### config.mk
export PLATFORM = ihp-sg13g2
export DESIGN_NAME = shift_add_multiplier_flat
export DESIGN_NICKNAME = d
export VERILOG_FILES = /design/src/rtl/shift_add_multiplier_pkg.sv /design/src/rtl/shift_add_multiplier_if.sv /design/src/rtl/shift_add_multiplier_datapath.sv /design/src/rtl/shift_add_multiplier.sv /design/src/flat_wrapper.sv
export SDC_FILE = /design/constraint.sdc
export NUM_CORES = 1
export LEC_CHECK = 0
export BUFFER_PORTS_ARGS = -buffer_cell sg13g2_buf_2
export CAP_MARGIN = 25
export CORE_MARGIN = 17
export CORE_UTILIZATION = 55
export DETAILED_ROUTE_END_ITERATION = 8
export HOLD_SLACK_MARGIN = 0.1
export PLACE_DENSITY = 0.77
export SYNTH_ARGS = -nofsm -noshare
export SYNTH_HDL_FRONTEND = slang
export SYNTH_HIERARCHICAL = 1
export SYNTH_SLANG_ARGS = --single-unit
### constraint.sdc
create_clock -name clk -period 2.5 [get_ports clk]
set_input_delay 0 -clock clk [delete_from_list [all_inputs] [get_ports clk]]
set_output_delay 0 -clock clk [all_outputs]
set_load 0.01 [all_outputs]
### src/rtl/shift_add_multiplier_pkg.sv
// Shared FSM state encoding and sizing helper for the shift-add multiplier.
// Latency: n/a (declarations only).
// Backpressure: n/a.
package shift_add_multiplier_pkg;

  // Binary 2-bit state encoding; the value 2'd3 is never entered.
  typedef enum logic [1:0] {
    ST_IDLE = 2'd0,
    ST_RUN  = 2'd1,
    ST_DONE = 2'd2
  } state_t;

  // Ceiling log2, used to size the bit counter at elaboration time.
  function automatic int clog2(input int value);
    int r;
    int v;
    r = 0;
    v = value - 1;
    while (v > 0) begin
      r = r + 1;
      v = v >> 1;
    end
    return r;
  endfunction

endpackage

### src/rtl/shift_add_multiplier_if.sv
// Operand request (start/in_ready) and product return (p_valid/p_ack) bundle.
// Latency: n/a (wiring only).
// Backpressure: producer waits on in_ready, multiplier holds product until p_ack.
interface shift_add_multiplier_if #(
  parameter int A_W = 4,
  parameter int B_W = 3
);
  localparam int P_W = A_W + B_W;

  logic           start;
  logic [A_W-1:0] a_in;
  logic [B_W-1:0] b_in;
  logic           in_ready;
  logic           p_valid;
  logic           p_ack;
  logic [P_W-1:0] product;

  // Operand producer / product consumer side.
  modport master (
    output start, a_in, b_in, p_ack,
    input  in_ready, p_valid, product
  );

  // Multiplier side.
  modport slave (
    input  start, a_in, b_in, p_ack,
    output in_ready, p_valid, product
  );
endinterface

### src/rtl/shift_add_multiplier_datapath.sv
// Multiplicand/multiplier shift registers and accumulator for shift-add multiply.
// Latency: one multiplier bit consumed per step pulse.
// Backpressure: none; advances only when the controller asserts step.
module shift_add_datapath #(
  parameter int A_W = 4,
  parameter int B_W = 3
) (
  input  logic                 clk,
  input  logic                 rst,
  input  logic                 load,
  input  logic                 step,
  input  logic [A_W-1:0]       a_val,
  input  logic [B_W-1:0]       b_val,
  output logic [A_W+B_W-1:0]   acc_next,
  output logic                 mult_next_zero
);
  localparam int P_W = A_W + B_W;

  logic [P_W-1:0] mcand;
  logic [B_W-1:0] mult;
  logic [P_W-1:0] acc;

  // P_W bits always hold the full product, so the add never carries out.
  assign acc_next       = mult[0] ? (acc + mcand) : acc;
  assign mult_next_zero = ((mult >> 1) == '0);

  // Load operands on acceptance, then shift one multiplier bit per step.
  always_ff @(posedge clk or posedge rst) begin
    if (rst) begin
      mcand <= '0;
      mult  <= '0;
      acc   <= '0;
    end else if (load) begin
      mcand <= P_W'(a_val);
      mult  <= b_val;
      acc   <= '0;
    end else if (step) begin
      acc   <= acc_next;
      mcand <= mcand << 1;
      mult  <= mult >> 1;
    end
  end

endmodule

### src/rtl/shift_add_multiplier.sv
// Sequential unsigned shift-add multiplier, constant or run-time multiplier.
// Latency: B_W+1 edges from acceptance (early exit: 1 + bit length of multiplier, min 2).
// Backpressure: product held in DONE until p_ack; start ignored outside IDLE.
module shift_add_multiplier
  import shift_add_multiplier_pkg::*;
#(
  parameter int A_W        = 4,
  parameter int B_W        = 3,
  parameter int USE_CONST  = 1,
  parameter int CONST_B    = 5,
  parameter int EARLY_EXIT = 0
) (
  input  logic                  clk,
  input  logic                  rst,
  shift_add_multiplier_if.slave bus
);
  localparam int P_W   = A_W + B_W;
  localparam int CNT_W = clog2(B_W) + 1;

  if (CONST_B < 0 || CONST_B >= (1 << B_W)) begin : g_const_range
    $error("CONST_B does not fit in B_W bits");
  end

  state_t             state_q, state_d;
  logic [CNT_W-1:0]   count_q;
  logic [P_W-1:0]     product_q;
  logic               load, step, last_step;
  logic [B_W-1:0]     b_sel;
  logic [P_W-1:0]     acc_next;
  logic               mult_next_zero;

  assign b_sel     = (USE_CONST != 0) ? B_W'(CONST_B) : bus.b_in;
  assign last_step = (count_q == CNT_W'(B_W - 1)) ||
                     ((EARLY_EXIT != 0) && mult_next_zero);

  shift_add_datapath #(
    .A_W (A_W),
    .B_W (B_W)
  ) u_datapath (
    .clk            (clk),
    .rst            (rst),
    .load           (load),
    .step           (step),
    .a_val          (bus.a_in),
    .b_val          (b_sel),
    .acc_next       (acc_next),
    .mult_next_zero (mult_next_zero)
  );

  // State register.
  always_ff @(posedge clk or posedge rst) begin
    if (rst) state_q <= ST_IDLE;
    else     state_q <= state_d;
  end

  // Next state and datapath controls; start and p_ack only matter in their own states.
  always_comb begin
    state_d = state_q;
    load    = 1'b0;
    step    = 1'b0;
    case (state_q)
      ST_IDLE: begin
        if (bus.start) begin
          load    = 1'b1;
          state_d = ST_RUN;
        end
      end
      ST_RUN: begin
        step = 1'b1;
        if (last_step) state_d = ST_DONE;
      end
      ST_DONE: begin
        if (bus.p_ack) state_d = ST_IDLE;
      end
      default: state_d = ST_IDLE;
    endcase
  end

  // Bit counter and product capture on the final RUN edge.
  always_ff @(posedge clk or posedge rst) begin
    if (rst) begin
      count_q   <= '0;
      product_q <= '0;
    end else begin
      if (load)      count_q <= '0;
      else if (step) count_q <= count_q + 1'b1;
      if (step && last_step) product_q <= acc_next;
    end
  end

  assign bus.in_ready = (state_q == ST_IDLE);
  assign bus.p_valid  = (state_q == ST_DONE);
  assign bus.product  = product_q;

endmodule

### src/flat_wrapper.sv
// flat-port wrapper written by rule: the top's interface ports become plain ports
module shift_add_multiplier_flat import shift_add_multiplier_pkg::*;
#(
  parameter int A_W        = 4,
  parameter int B_W        = 3,
  parameter int USE_CONST  = 1,
  parameter int CONST_B    = 5,
  parameter int EARLY_EXIT = 0
)
  (clk, rst, bus_start, bus_a_in, bus_b_in, bus_p_ack, bus_in_ready, bus_p_valid, bus_product);
  shift_add_multiplier_if #(.A_W(A_W), .B_W(B_W)) bus_i ();
  input  logic clk;
  input  logic rst;
  input wire logic [$bits(bus_i.start)-1:0] bus_start;
  input wire logic [$bits(bus_i.a_in)-1:0] bus_a_in;
  input wire logic [$bits(bus_i.b_in)-1:0] bus_b_in;
  input wire logic [$bits(bus_i.p_ack)-1:0] bus_p_ack;
  output wire logic [$bits(bus_i.in_ready)-1:0] bus_in_ready;
  output wire logic [$bits(bus_i.p_valid)-1:0] bus_p_valid;
  output wire logic [$bits(bus_i.product)-1:0] bus_product;
  assign bus_i.start = bus_start;
  assign bus_i.a_in = bus_a_in;
  assign bus_i.b_in = bus_b_in;
  assign bus_i.p_ack = bus_p_ack;
  assign bus_in_ready = bus_i.in_ready;
  assign bus_p_valid = bus_i.p_valid;
  assign bus_product = bus_i.product;
  shift_add_multiplier #(.A_W(A_W), .B_W(B_W), .USE_CONST(USE_CONST), .CONST_B(CONST_B), .EARLY_EXIT(EARLY_EXIT)) u_core (.clk(clk), .rst(rst), .bus(bus_i));
endmodule
Word-level counts from Yosys, hierarchy flattened

Index checks and enable logic that the tools add are counted.

Input bits: 11
Output and inout port bits: 9
Register bits: 29
Word-level logic and storage cells: 34

$add $sub $neg: 2
Mux-type cells: 16
Equal/unequal tests: 6
Reduce and logical (&&, ||, !) cells: 4

Operators by type and width:

| cell                                           | count |
|---|---|
| 2-to-1 mux 7 bit                               | 5 |
| 2-to-1 mux 3 bit                               | 4 |
| adder 7 bit                                    | 1 |
| 2-to-1 mux 2 bit                               | 3 |
| one-hot mux 2 bit (3 select lines)             | 1 |
| != test 2 bit (second input constant)          | 2 |
| adder 3 x 1 -> 3 bit (second input constant)   | 1 |
| == test 3 x 2 -> 1 bit (second input constant) | 1 |
| 2-to-1 mux 1 bit                               | 3 |
| AND reduction 3 bit                            | 1 |
| == test 2 x 1 -> 1 bit (second input constant) | 1 |
| == test 2 bit (second input constant)          | 1 |
| logical NOT 2 bit                              | 1 |
| != test 2 x 1 -> 1 bit (second input constant) | 1 |
| nonzero test 2 bit                             | 1 |
| logical AND 1 bit                              | 1 |

Depth between registers and ports, before layout

Gate-level depths: netlist of run 1.

Depth after elaboration: 4
Mapped depth: 8
Mapped depth without buffers: 8

By module

Netlist of run 1, hierarchy kept.

Modules (own cells, without submodules):

| module               | instances | cells each | seq. area each (µm²) | area an instance (µm²) |
|---|---|---|---|---|
| shift_add_datapath   | 1         | 141        | 832.8                | 2008.5 |
| shift_add_multiplier | 1         | 49         | 587.9                | 976.1 |

Least setup slack after synthesis of run 1

No wires, ideal clock.

Kind: register to register
Start: reg u_core.u_datapath.mcand[0]
End: reg u_core.product_q[6] (netlist: u_core/bus.product[6])
Library setup time: 118 ps
Slack: 1262 ps
Path buffers: 0
Stages on the path, launching flop included: 9
Arrival: 1120 ps
Clock period less this slack: 1238 ps
Data required time: 2382 ps
Cell sequence: dfrbpq_1 > a22oi_1 > a221oi_1 > nor4_2 > nor2_2 > mux2_1 > o21ai_1 > xnor2_1 > mux2_1

Cells in the longest elaborated chain, start to end: 2

RTL lines:

| what                   | RTL line                            | RTL |
|---|---|---|
| from (decl)            | shift_add_multiplier_datapath.sv:19 | `logic [P_W-1:0] mcand;` |
| from (signal assigned) | shift_add_multiplier_datapath.sv:34 | `mcand <= P_W'(a_val);` |
| from (signal assigned) | shift_add_multiplier_datapath.sv:39 | `mcand <= mcand << 1;` |
| adder 7 bit            | shift_add_multiplier_datapath.sv:24 | `assign acc_next = mult[0] ? (acc + mcand) : acc;` |
| 2-to-1 mux 7 bit       | shift_add_multiplier_datapath.sv:24 |  |
| net u_core.acc_next[6] | shift_add_multiplier.sv:29          | `logic [P_W-1:0] acc_next;` |
| to (signal assigned)   | shift_add_multiplier.sv:87          | `if (step && last_step) product_q <= acc_next;` |
| to (decl)              | shift_add_multiplier.sv:26          | `logic [P_W-1:0] product_q;` |

The timed path passes the listed nets, and every way through them passes these cells.
A chain may end at the register's enable or synchronous reset.

Worst setup path in the final report of run 1

Ends and elaborated chain as after synthesis.

==> results of run 1 <==
placed cells by master (no fill, tap or decap), types with 2 or more instances in the layout:
cell	count
dfrbpq_1	29
nand2_1	25
nor2_1	23
buf_2	16
o21ai_1	16
xnor2_1	14
a21oi_1	13
mux2_1	11
nor2b_1	11
inv_1	10
buf_1	10
buf_4	9
dlygate4sd3_1	7
nand2b_1	7
nand3_1	6
and2_1	4
xor2_1	3
or2_1	2
tiehi	2
a221oi_1	2
per-layer routing:
layer   share of wire [%]  track usage, %  vias up
Metal5                  0               0        -
Metal4                1.4               0        0
Metal3                 43            9.86       15
Metal2                 56            17.2      565
Metal1                  -               -      721
state kept, by name, indices dropped and copies added, names as in the netlist:
register,flops
u_core/bus.product,7
u_core/u_datapath/acc,7
u_core/u_datapath/mcand,7
u_core/count_q,3
u_core/u_datapath/mult,3
u_core/state_q,2
stage by stage:
stage	setup slack, ns	cell area [µm²]	hold slack [ns]	utilization [%]
after CTS	1.09	3410	0.306	68.6
final	1.09	3410	0.311	68.6
after global placement	1.15	3140	0.166	63.3
after floorplan	1.26	2980	0.0993	-
after detailed placement	1.10	3140	0.169	63.3
after global routing	0.961	3410	0.331	68.6
worst max-delay path by stage:
stage / from / cells after the start / to
final: u_core/u_datapath/mcand[0] / 8 / u_core/bus.product[6]
after global routing: u_core/u_datapath/mcand[0] / 8 / u_core/bus.product[5]
after CTS: u_core/u_datapath/mcand[0] / 8 / u_core/bus.product[6]
after detailed placement: u_core/u_datapath/mcand[0] / 8 / u_core/bus.product[6]
after global placement: u_core/u_datapath/mcand[0] / 8 / u_core/bus.product[6]
after floorplan: u_core/u_datapath/mcand[0] / 8 / u_core/bus.product[6]
layout make-up:
type / count / share of cell area [%]
clock buffers: 9 / 3.84
repair buffers: 33 / 9.75
clock inverters: 3 / 0.479
inverters: 8 / 1.33
multi-input cells: 143 / 42.2
flip-flops and latches: 29 / 41.7
tie cells: 3 / 0.639
timing repair:
item,CTS,global route
setup buffers,0,0
hold endpoints to repair,12,0
hold buffers,7,0
gates resized for setup,0,0
tightest hold or removal path, delay by kind of cell (launching register included):
kind             cells  cell delay (ns)
flip-flops           1             0.18
AO/OA/AOI/OAI        1             0.05
AND/OR/NAND/NOR      1             0.04
power breakdown:
group	total [mW]	switching (mW)	internal [mW]
combinational	0.523	0.260	0.262
sequential	1.00	0.123	0.880
clock	0.245	0.110	0.135
total	1.77	0.494	1.28
==> results by group, run 1 <==
Outcome
  – Run status: finished, final reports clean

Power
  – VDD IR-drop max: between 5 and 6 mV
  – Pwr/cell area: 520 nW/µm²
  – Leak Pwr: between 100 and 150 nW
  – Overall power: 1.77 mW

Final layout
  – Area of the multi-input gates: approximately 1400 µm²
  – Seq. cell area: about 1400 µm²
  – Non-filler cells in the finished layout: ~230
  – Antenna diodes: 0
  – # fillers: around 250
  – P&R area growth vs syn: 14.4%
  – Share of layout cells above drive strength 1: between 10 and 15%
  – Nets: between 200 and 250

Routing
  – Router iterations before antenna repair: 4
  – Vias: around 1,300
  – DR WL Metal3: 2020 µm
  – Wl on Metal2: roughly 2600 µm
  – Vias per cell: ~5.7
  – Post-route ant nets: 0
  – WL final: between 4000 and 5000 µm
  – DRT iter0 DRCs: 59
  – Metal4 wire len: approximately 65 µm
  – Drt wl/cell: between 20 and 25 µm
  – DRC violations left: 0

Placement
  – IO Port Bufs: 16
  – HPWL Detailed: 3530 µm
  – Final Wtd Congestion: 0.455
  – Inst Count DP: ~210

Synth
  – Syn Std Cell Area: slightly below 3000 µm²
  – Syn avg cell area: about 16 µm²
  – YS warnings: 5
  – Mapped Cells: 189

Die
  – Die Span Y: 108 µm
  – Die area: between 10,000 and 15,000 µm²
  – I/O pins: 20
  – # rows: 18
  – Core area: between 4000 and 5000 µm²
  – Number of well taps: 0
  – Starting Density: between 50% and 60%
  – Die Width: roughly 110 µm

CTS
  – Root buf cell: buf_4
  – Worst skew pair latency: approximately 0.22 ns
  – CTS Buf Count: 9
  – TritonCTS clock tree: done
  – CTS Sinks: 29
  – CTS Buffer Depth: 2
  – Clk slew on worst S/H paths: around 0.040 ns
  – H-tree levels: 3

Worst setup path
  – CP Class: flip-flop to flip-flop
  – CP Capture Type: flip-flop
  – FF-to-FF setup slack: around 1.1 ns
  – Worst EP required: 2.59 ns
  – FF-to-FF Start: u_core/u_datapath/mcand[0]
  – Slowest library cell on the worst path: nor4_2
  – CP max stage delay: between 0.2 and 0.25 ns
  – Cell family with most CP delay: compound AO/OA/AOI/OAI gates
  – CP Buf/Inv Count: 0
  – CP Launch Type: flip-flop
  – Crit path cell chain: a22oi_1 -> a221oi_1 -> nor4_2 -> nor2_2 -> mux2_1 -> o21ai_1 -> xnor2_1 -> mux2_1
  – Reg-to-reg critical path endpoint: u_core/bus.product[6]
  – Worst path arrival time: approximately 1.5 ns
  – Crit path max fanout: 6
  – Crit-path most repeated cell: mux2_1
  – Worst R2R Path Depth: 8

Hold path
  – Worst hold endpoint: u_core/u_datapath/mult[2]
  – Min-Delay Path Class: flip-flop to flip-flop
  – HP Start: u_core/u_datapath/mult[2]
  – Hold path cells: 2

STA
  – Final Hold Fails: 0
  – RSZ-0062 raised after global routing: false
  – Slew headroom: 83.8%
  – Max Clock Freq: 0.710 GHz
  – Least-Margin Pin Slew: slightly above 0.4 ns
  – Slew Limit Fails: 0
  – Total negative slack: 0 ns
  – Final count of negative-setup-slack endpoints: 0
  – Final Cycle Share: 56.3%
  – Pins over their fanout limit: 0
  – Clock skew: 0.00569 ns
  – Post-route minimum period: around 1.4 ns

Global routing
  – First-pass GRT wire length: around 8000 µm
  – Initial antenna violation count: 0
  – GRT Total Usage: between 6 and 7%
  – Overflow after GRT: 0
  – Vias in the first global route: approximately 1,400
  – Pin count of the biggest net entering global routing: 9

Run
  – Maximum Capacitance Violations: 0
(Power assumes the default switching activity.)
==> run 2, diff against run 1 <==
--- a/config.mk
+++ b/config.mk
@@ -5,13 +5,14 @@
 export SDC_FILE = /design/constraint.sdc
 export NUM_CORES = 1
 export LEC_CHECK = 0
+export ABC_AREA = 1
 export BUFFER_PORTS_ARGS = -buffer_cell sg13g2_buf_2
 export CAP_MARGIN = 25
 export CORE_MARGIN = 17
 export CORE_UTILIZATION = 55
 export DETAILED_ROUTE_END_ITERATION = 8
 export HOLD_SLACK_MARGIN = 0.1
-export PLACE_DENSITY = 0.77
+export PLACE_DENSITY = 0.78
 export SYNTH_ARGS = -nofsm -noshare
 export SYNTH_HDL_FRONTEND = slang
 export SYNTH_HIERARCHICAL = 1
==> constraint.sdc (replaced) <==
create_clock -name clk -period 1.35 [get_ports clk]
set_input_delay 0 -clock clk [delete_from_list [all_inputs] [get_ports clk]]
set_output_delay 0 -clock clk [all_outputs]
set_load 0.01 [all_outputs]
==> run 2 against run 1 <==
- global-route usage shrank 0.081 points
- largest cell class is now registers
- final area shrank 2.3%
- core utilization up 0.71 points
- die area decreased by 4.8%
- maximum frequency is 5.0% higher
- largest power group unchanged
- synthesized cell count unchanged
- worst hold slack got worse by 0.025 ns
- via count up 5.2%
- critical path depth rose by 7
- area after synthesis down 6.9%
- flip-flop and latch count stayed put
- wire length increased by 1.2%
==> results by group, run 2 <==
Global routing
  – First-pass GRT wire length: 7680 µm (was 8020 µm)
  – Vias in the first global route: 1,285 (was 1,371)
  – GRT Total Usage: 6.45% (was 6.53%)
  – Pin count of the biggest net entering global routing: 9 (unchanged)
  – Overflow after GRT: 0 (unchanged)
  – Initial antenna violation count: 0 (unchanged)

CTS
  – H-tree levels: 3 (unchanged)
  – Root buf cell: buf_4 (unchanged)
  – CTS Buffer Depth: 2 (unchanged)
  – CTS Sinks: 29 (unchanged)
  – CTS Buf Count: 9 (unchanged)
  – TritonCTS clock tree: done (unchanged)
  – Worst skew pair latency: 0.21 ns (was 0.22 ns)
  – Clk slew on worst S/H paths: 0.04 ns (about the same)

Final layout
  – Most frequent cells in the layout: 45 x nand2_1, 26 x inv_1, 24 x dfrbpq_1, 22 x buf_1, 17 x buf_2 (was 29 x dfrbpq_1, 25 x nand2_1, 23 x nor2_1, 16 x buf_2, 16 x o21ai_1)
  – Share of layout cells above drive strength 1: 18.5% (was 12.7%)
  – # fillers: 235 (was 248)
  – Nets: 253 (was 238)
  – Final core utilization: 69.3% (was 68.6%)
  – Antenna diodes: 0 (unchanged)
  – P&R area growth vs syn: 20.1% (was 14.4%)
  – Most common cell after layout, fill and taps aside: nand2_1 (was dfrbpq_1)

STA
  – WHS: 0.286 ns (was 0.311 ns)
  – RSZ-0062 raised after global routing: true (was false)
  – Least-Margin Pin Slew: 0.245 ns (was 0.405 ns)
  – Final count of negative-setup-slack endpoints: 0 (unchanged)
  – Final Cycle Share: 99.3% (was 56.3%)
  – Clock skew: 0.00528 ns (was 0.00569 ns)
  – Final Hold Fails: 0 (unchanged)
  – Total negative slack: 0 ns (unchanged)
  – Slew headroom: 90.2% (was 83.8%)
  – Slew Limit Fails: 0 (unchanged)
  – Post-route minimum period: 1.34 ns (was 1.41 ns)
  – Pins over their fanout limit: 0 (unchanged)
  – Final worst setup slack: 0.00887 ns (was 1.09 ns)
  – Max Clock Freq: 0.746 GHz (was 0.710 GHz)

Routing
  – DRC violations left: 0 (unchanged)
  – WL final: 4780 µm (was 4730 µm)
  – Drt wl/cell: 19.7 µm (was 20.7 µm)
  – Router iterations before antenna repair: 4 (unchanged)
  – DRT iter0 DRCs: 86 (was 59)
  – Post-route ant nets: 0 (unchanged)
  – Vias per cell: 5.63 (was 5.71)
  – Vias: 1,369 (was 1,301)

Worst setup path
  – Slowest library cell on the worst path: dfrbpq_2 (was nor4_2)
  – Crit path cell chain: nand2_2 -> o21ai_1 -> nand2_1 -> nand2_2 -> nand2_2 -> nand2_2 -> nand2_2 -> nand2_2 -> nand2_2 -> nand3_1 -> nand3_1 -> nand2_1 -> and2_1 -> nand3_1 -> nand2_1 (was a22oi_1 -> a221oi_1 -> nor4_2 -> nor2_2 -> mux2_1 -> o21ai_1 -> xnor2_1 -> mux2_1)
  – CP max stage delay: 0.20 ns (was 0.24 ns)
  – Crit path max fanout: 3 (was 6)
  – CP Buf/Inv Count: 0 (unchanged)
  – Worst R2R Path Depth: 15 (was 8)
  – CP Launch Type: flip-flop (unchanged)
  – Reg-to-reg critical path endpoint: u_core/bus.product[6] (unchanged)
  – CP Capture Type: flip-flop (unchanged)
  – Worst path arrival time: 1.43 ns (was 1.50 ns)
  – Worst EP required: 1.44 ns (was 2.59 ns)
  – Cell family with most CP delay: simple AND/OR/NAND/NOR gates (was compound AO/OA/AOI/OAI gates)
  – FF-to-FF setup slack: 0.009 ns (was 1.09 ns)
  – CP Class: flip-flop to flip-flop (unchanged)
  – Crit-path most repeated cell: nand2_2 (was mux2_1)
  – Crit path depth: 15 (was 8)
  – FF-to-FF Start: u_core/u_datapath/acc[0] (was u_core/u_datapath/mcand[0])

Die
  – Core area: 4800 µm² (was 4960 µm²)
  – Die Width: 105 µm (was 108 µm)
  – Die Span Y: 105 µm (was 108 µm)
  – Number of well taps: 0 (unchanged)
  – Starting Density: 57.7% (was 60.0%)
  – Die area: 11,000 µm² (was 11,600 µm²)
  – I/O pins: 20 (unchanged)
  – # rows: 18 (unchanged)

Synth
  – Syn Std Cell Area: 2770 µm² (was 2980 µm²)
  – Mapped Cells: 189 (unchanged)
  – YS warnings: 5 (unchanged)
  – Syn avg cell area: 14.7 µm² (was 15.8 µm²)

Hold path
  – Min-Delay Path Class: flip-flop to flip-flop (unchanged)
  – HP Start: u_core/bus.product[1] (was u_core/u_datapath/mult[2])
  – Hold path cells: 2 (unchanged)
  – Worst hold endpoint: u_core/bus.product[1] (was u_core/u_datapath/mult[2])

Placement
  – HPWL Detailed: 3460 µm (was 3530 µm)
  – Pre-CTS setup slack: 0.00518 ns (was 1.10 ns)
  – IO Port Bufs: 16 (unchanged)
  – Final Wtd Congestion: 0.471 (was 0.455)

Power
  – Leak Pwr: 111 nW (was 115 nW)
  – P_sw: 1.25 mW (was 0.494 mW)
  – VDD IR-drop max: 7.49 mV (was 5.36 mV)
  – Pwr/cell area: 1150 nW/µm² (was 520 nW/µm²)
  – Switching part of the total power: 32.9% (was 27.9%)
  – Combinational fraction of design power: 37.3% (was 29.5%)
  – Clk pwr share: 11.8% (was 13.8%)
  – Sequential power share: 50.9% (was 56.6%)
  – P_int: 2.56 mW (was 1.28 mW)

Run
  – Maximum Capacitance Violations: 0 (unchanged)

Outcome
  – Run status: finished, final reports clean (unchanged)
run 2: cell count changes in the layout (fill, tap and decap cells not counted), moves of 6 or more:
cell | before | now
nand2_1 | 25 | 45
nand2_2 | 0 | 10
inv_1 | 10 | 26
buf_1 | 10 | 22
nand3_1 | 6 | 13
mux2_1 | 11 | 0
nor2_1 | 23 | 15
nor2b_1 | 11 | 2
a21oi_1 | 13 | 7
xnor2_1 | 14 | 5
nand2b_1 | 7 | 1
run 2: through the flow:
step                total power [mW]  cells  instance area [µm²]
CTS                             3.75    234                 3250
global placement                3.18    214                 2980
floorplan                       2.86    190                 2780
detailed placement              3.27    214                 2980
global route                    4.09    243                 3330
finish                          3.81    243                 3330
run 2: repair_timing:
action,in CTS,in global routing
hold buffers,7,0
gates resized for setup,0,6
endpoints found under the setup margin,1,2
setup buffers,1,9
pin swaps,1,9
hold endpoints to repair,13,0
run 2: area by class of cell:
class / instances / area, µm² / area share, %
Sequential cell: 29 / 1430 / 43.0
Clock buffer: 9 / 131 / 3.93
Clock inverter: 3 / 16.3 / 0.491
Tie cell: 3 / 21.8 / 0.654
Inverter: 24 / 136 / 4.09
Multi-Input combinational cell: 129 / 1160 / 35.0
Timing Repair Buffer: 46 / 428 / 12.9
run 2: worst max path at each step:
stage | from | endpoint | slack (ns)
6_report | u_core/u_datapath/acc[0] | u_core/bus.product[6] | 0.009
5_1_grt | u_core/u_datapath/acc[0] | u_core/bus.product[6] | -0.11
4_1_cts | u_core/u_datapath/mcand[2] | u_core/bus.product[6] | 0.01
3_5_place_dp | u_core/u_datapath/acc[0] | u_core/bus.product[6] | 0.005
3_3_place_gp | u_core/u_datapath/acc[0] | u_core/bus.product[6] | 0.06
2_1_floorplan | u_core/u_datapath/acc[0] | u_core/bus.product[6] | 0.14
run 2: power by group through the flow:
stage	clock network [mW]	registers, mW	logic, mW
finish	0.452	1.94	1.42
global route	0.508	1.97	1.61
CTS	0.467	1.93	1.35
detailed placement	0	1.94	1.33
global placement	0	1.91	1.27
floorplan	0	1.90	0.961
run 2: routing by layer:
layer	wire length [µm]	vias to the layer above	global-route usage [%]
Metal3	2030	50	9.19
Metal1	-	725	-
Metal2	2510	594	17.7
Metal4	243	0	0
Metal5	0	-	0
run 2: worst register-to-register path: stages (launching register included):
cell,delay [ns]
dfrbpq_2,0.20
nand2_2,0.06
o21ai_1,0.15
nand2_1,0.11
nand2_2,0.05
nand2_2,0.05
nand2_2,0.05
nand2_2,0.05
nand2_2,0.04
nand2_2,0.06
nand3_1,0.07
nand3_1,0.07
nand2_1,0.06
and2_1,0.09
nand3_1,0.07
nand2_1,0.04
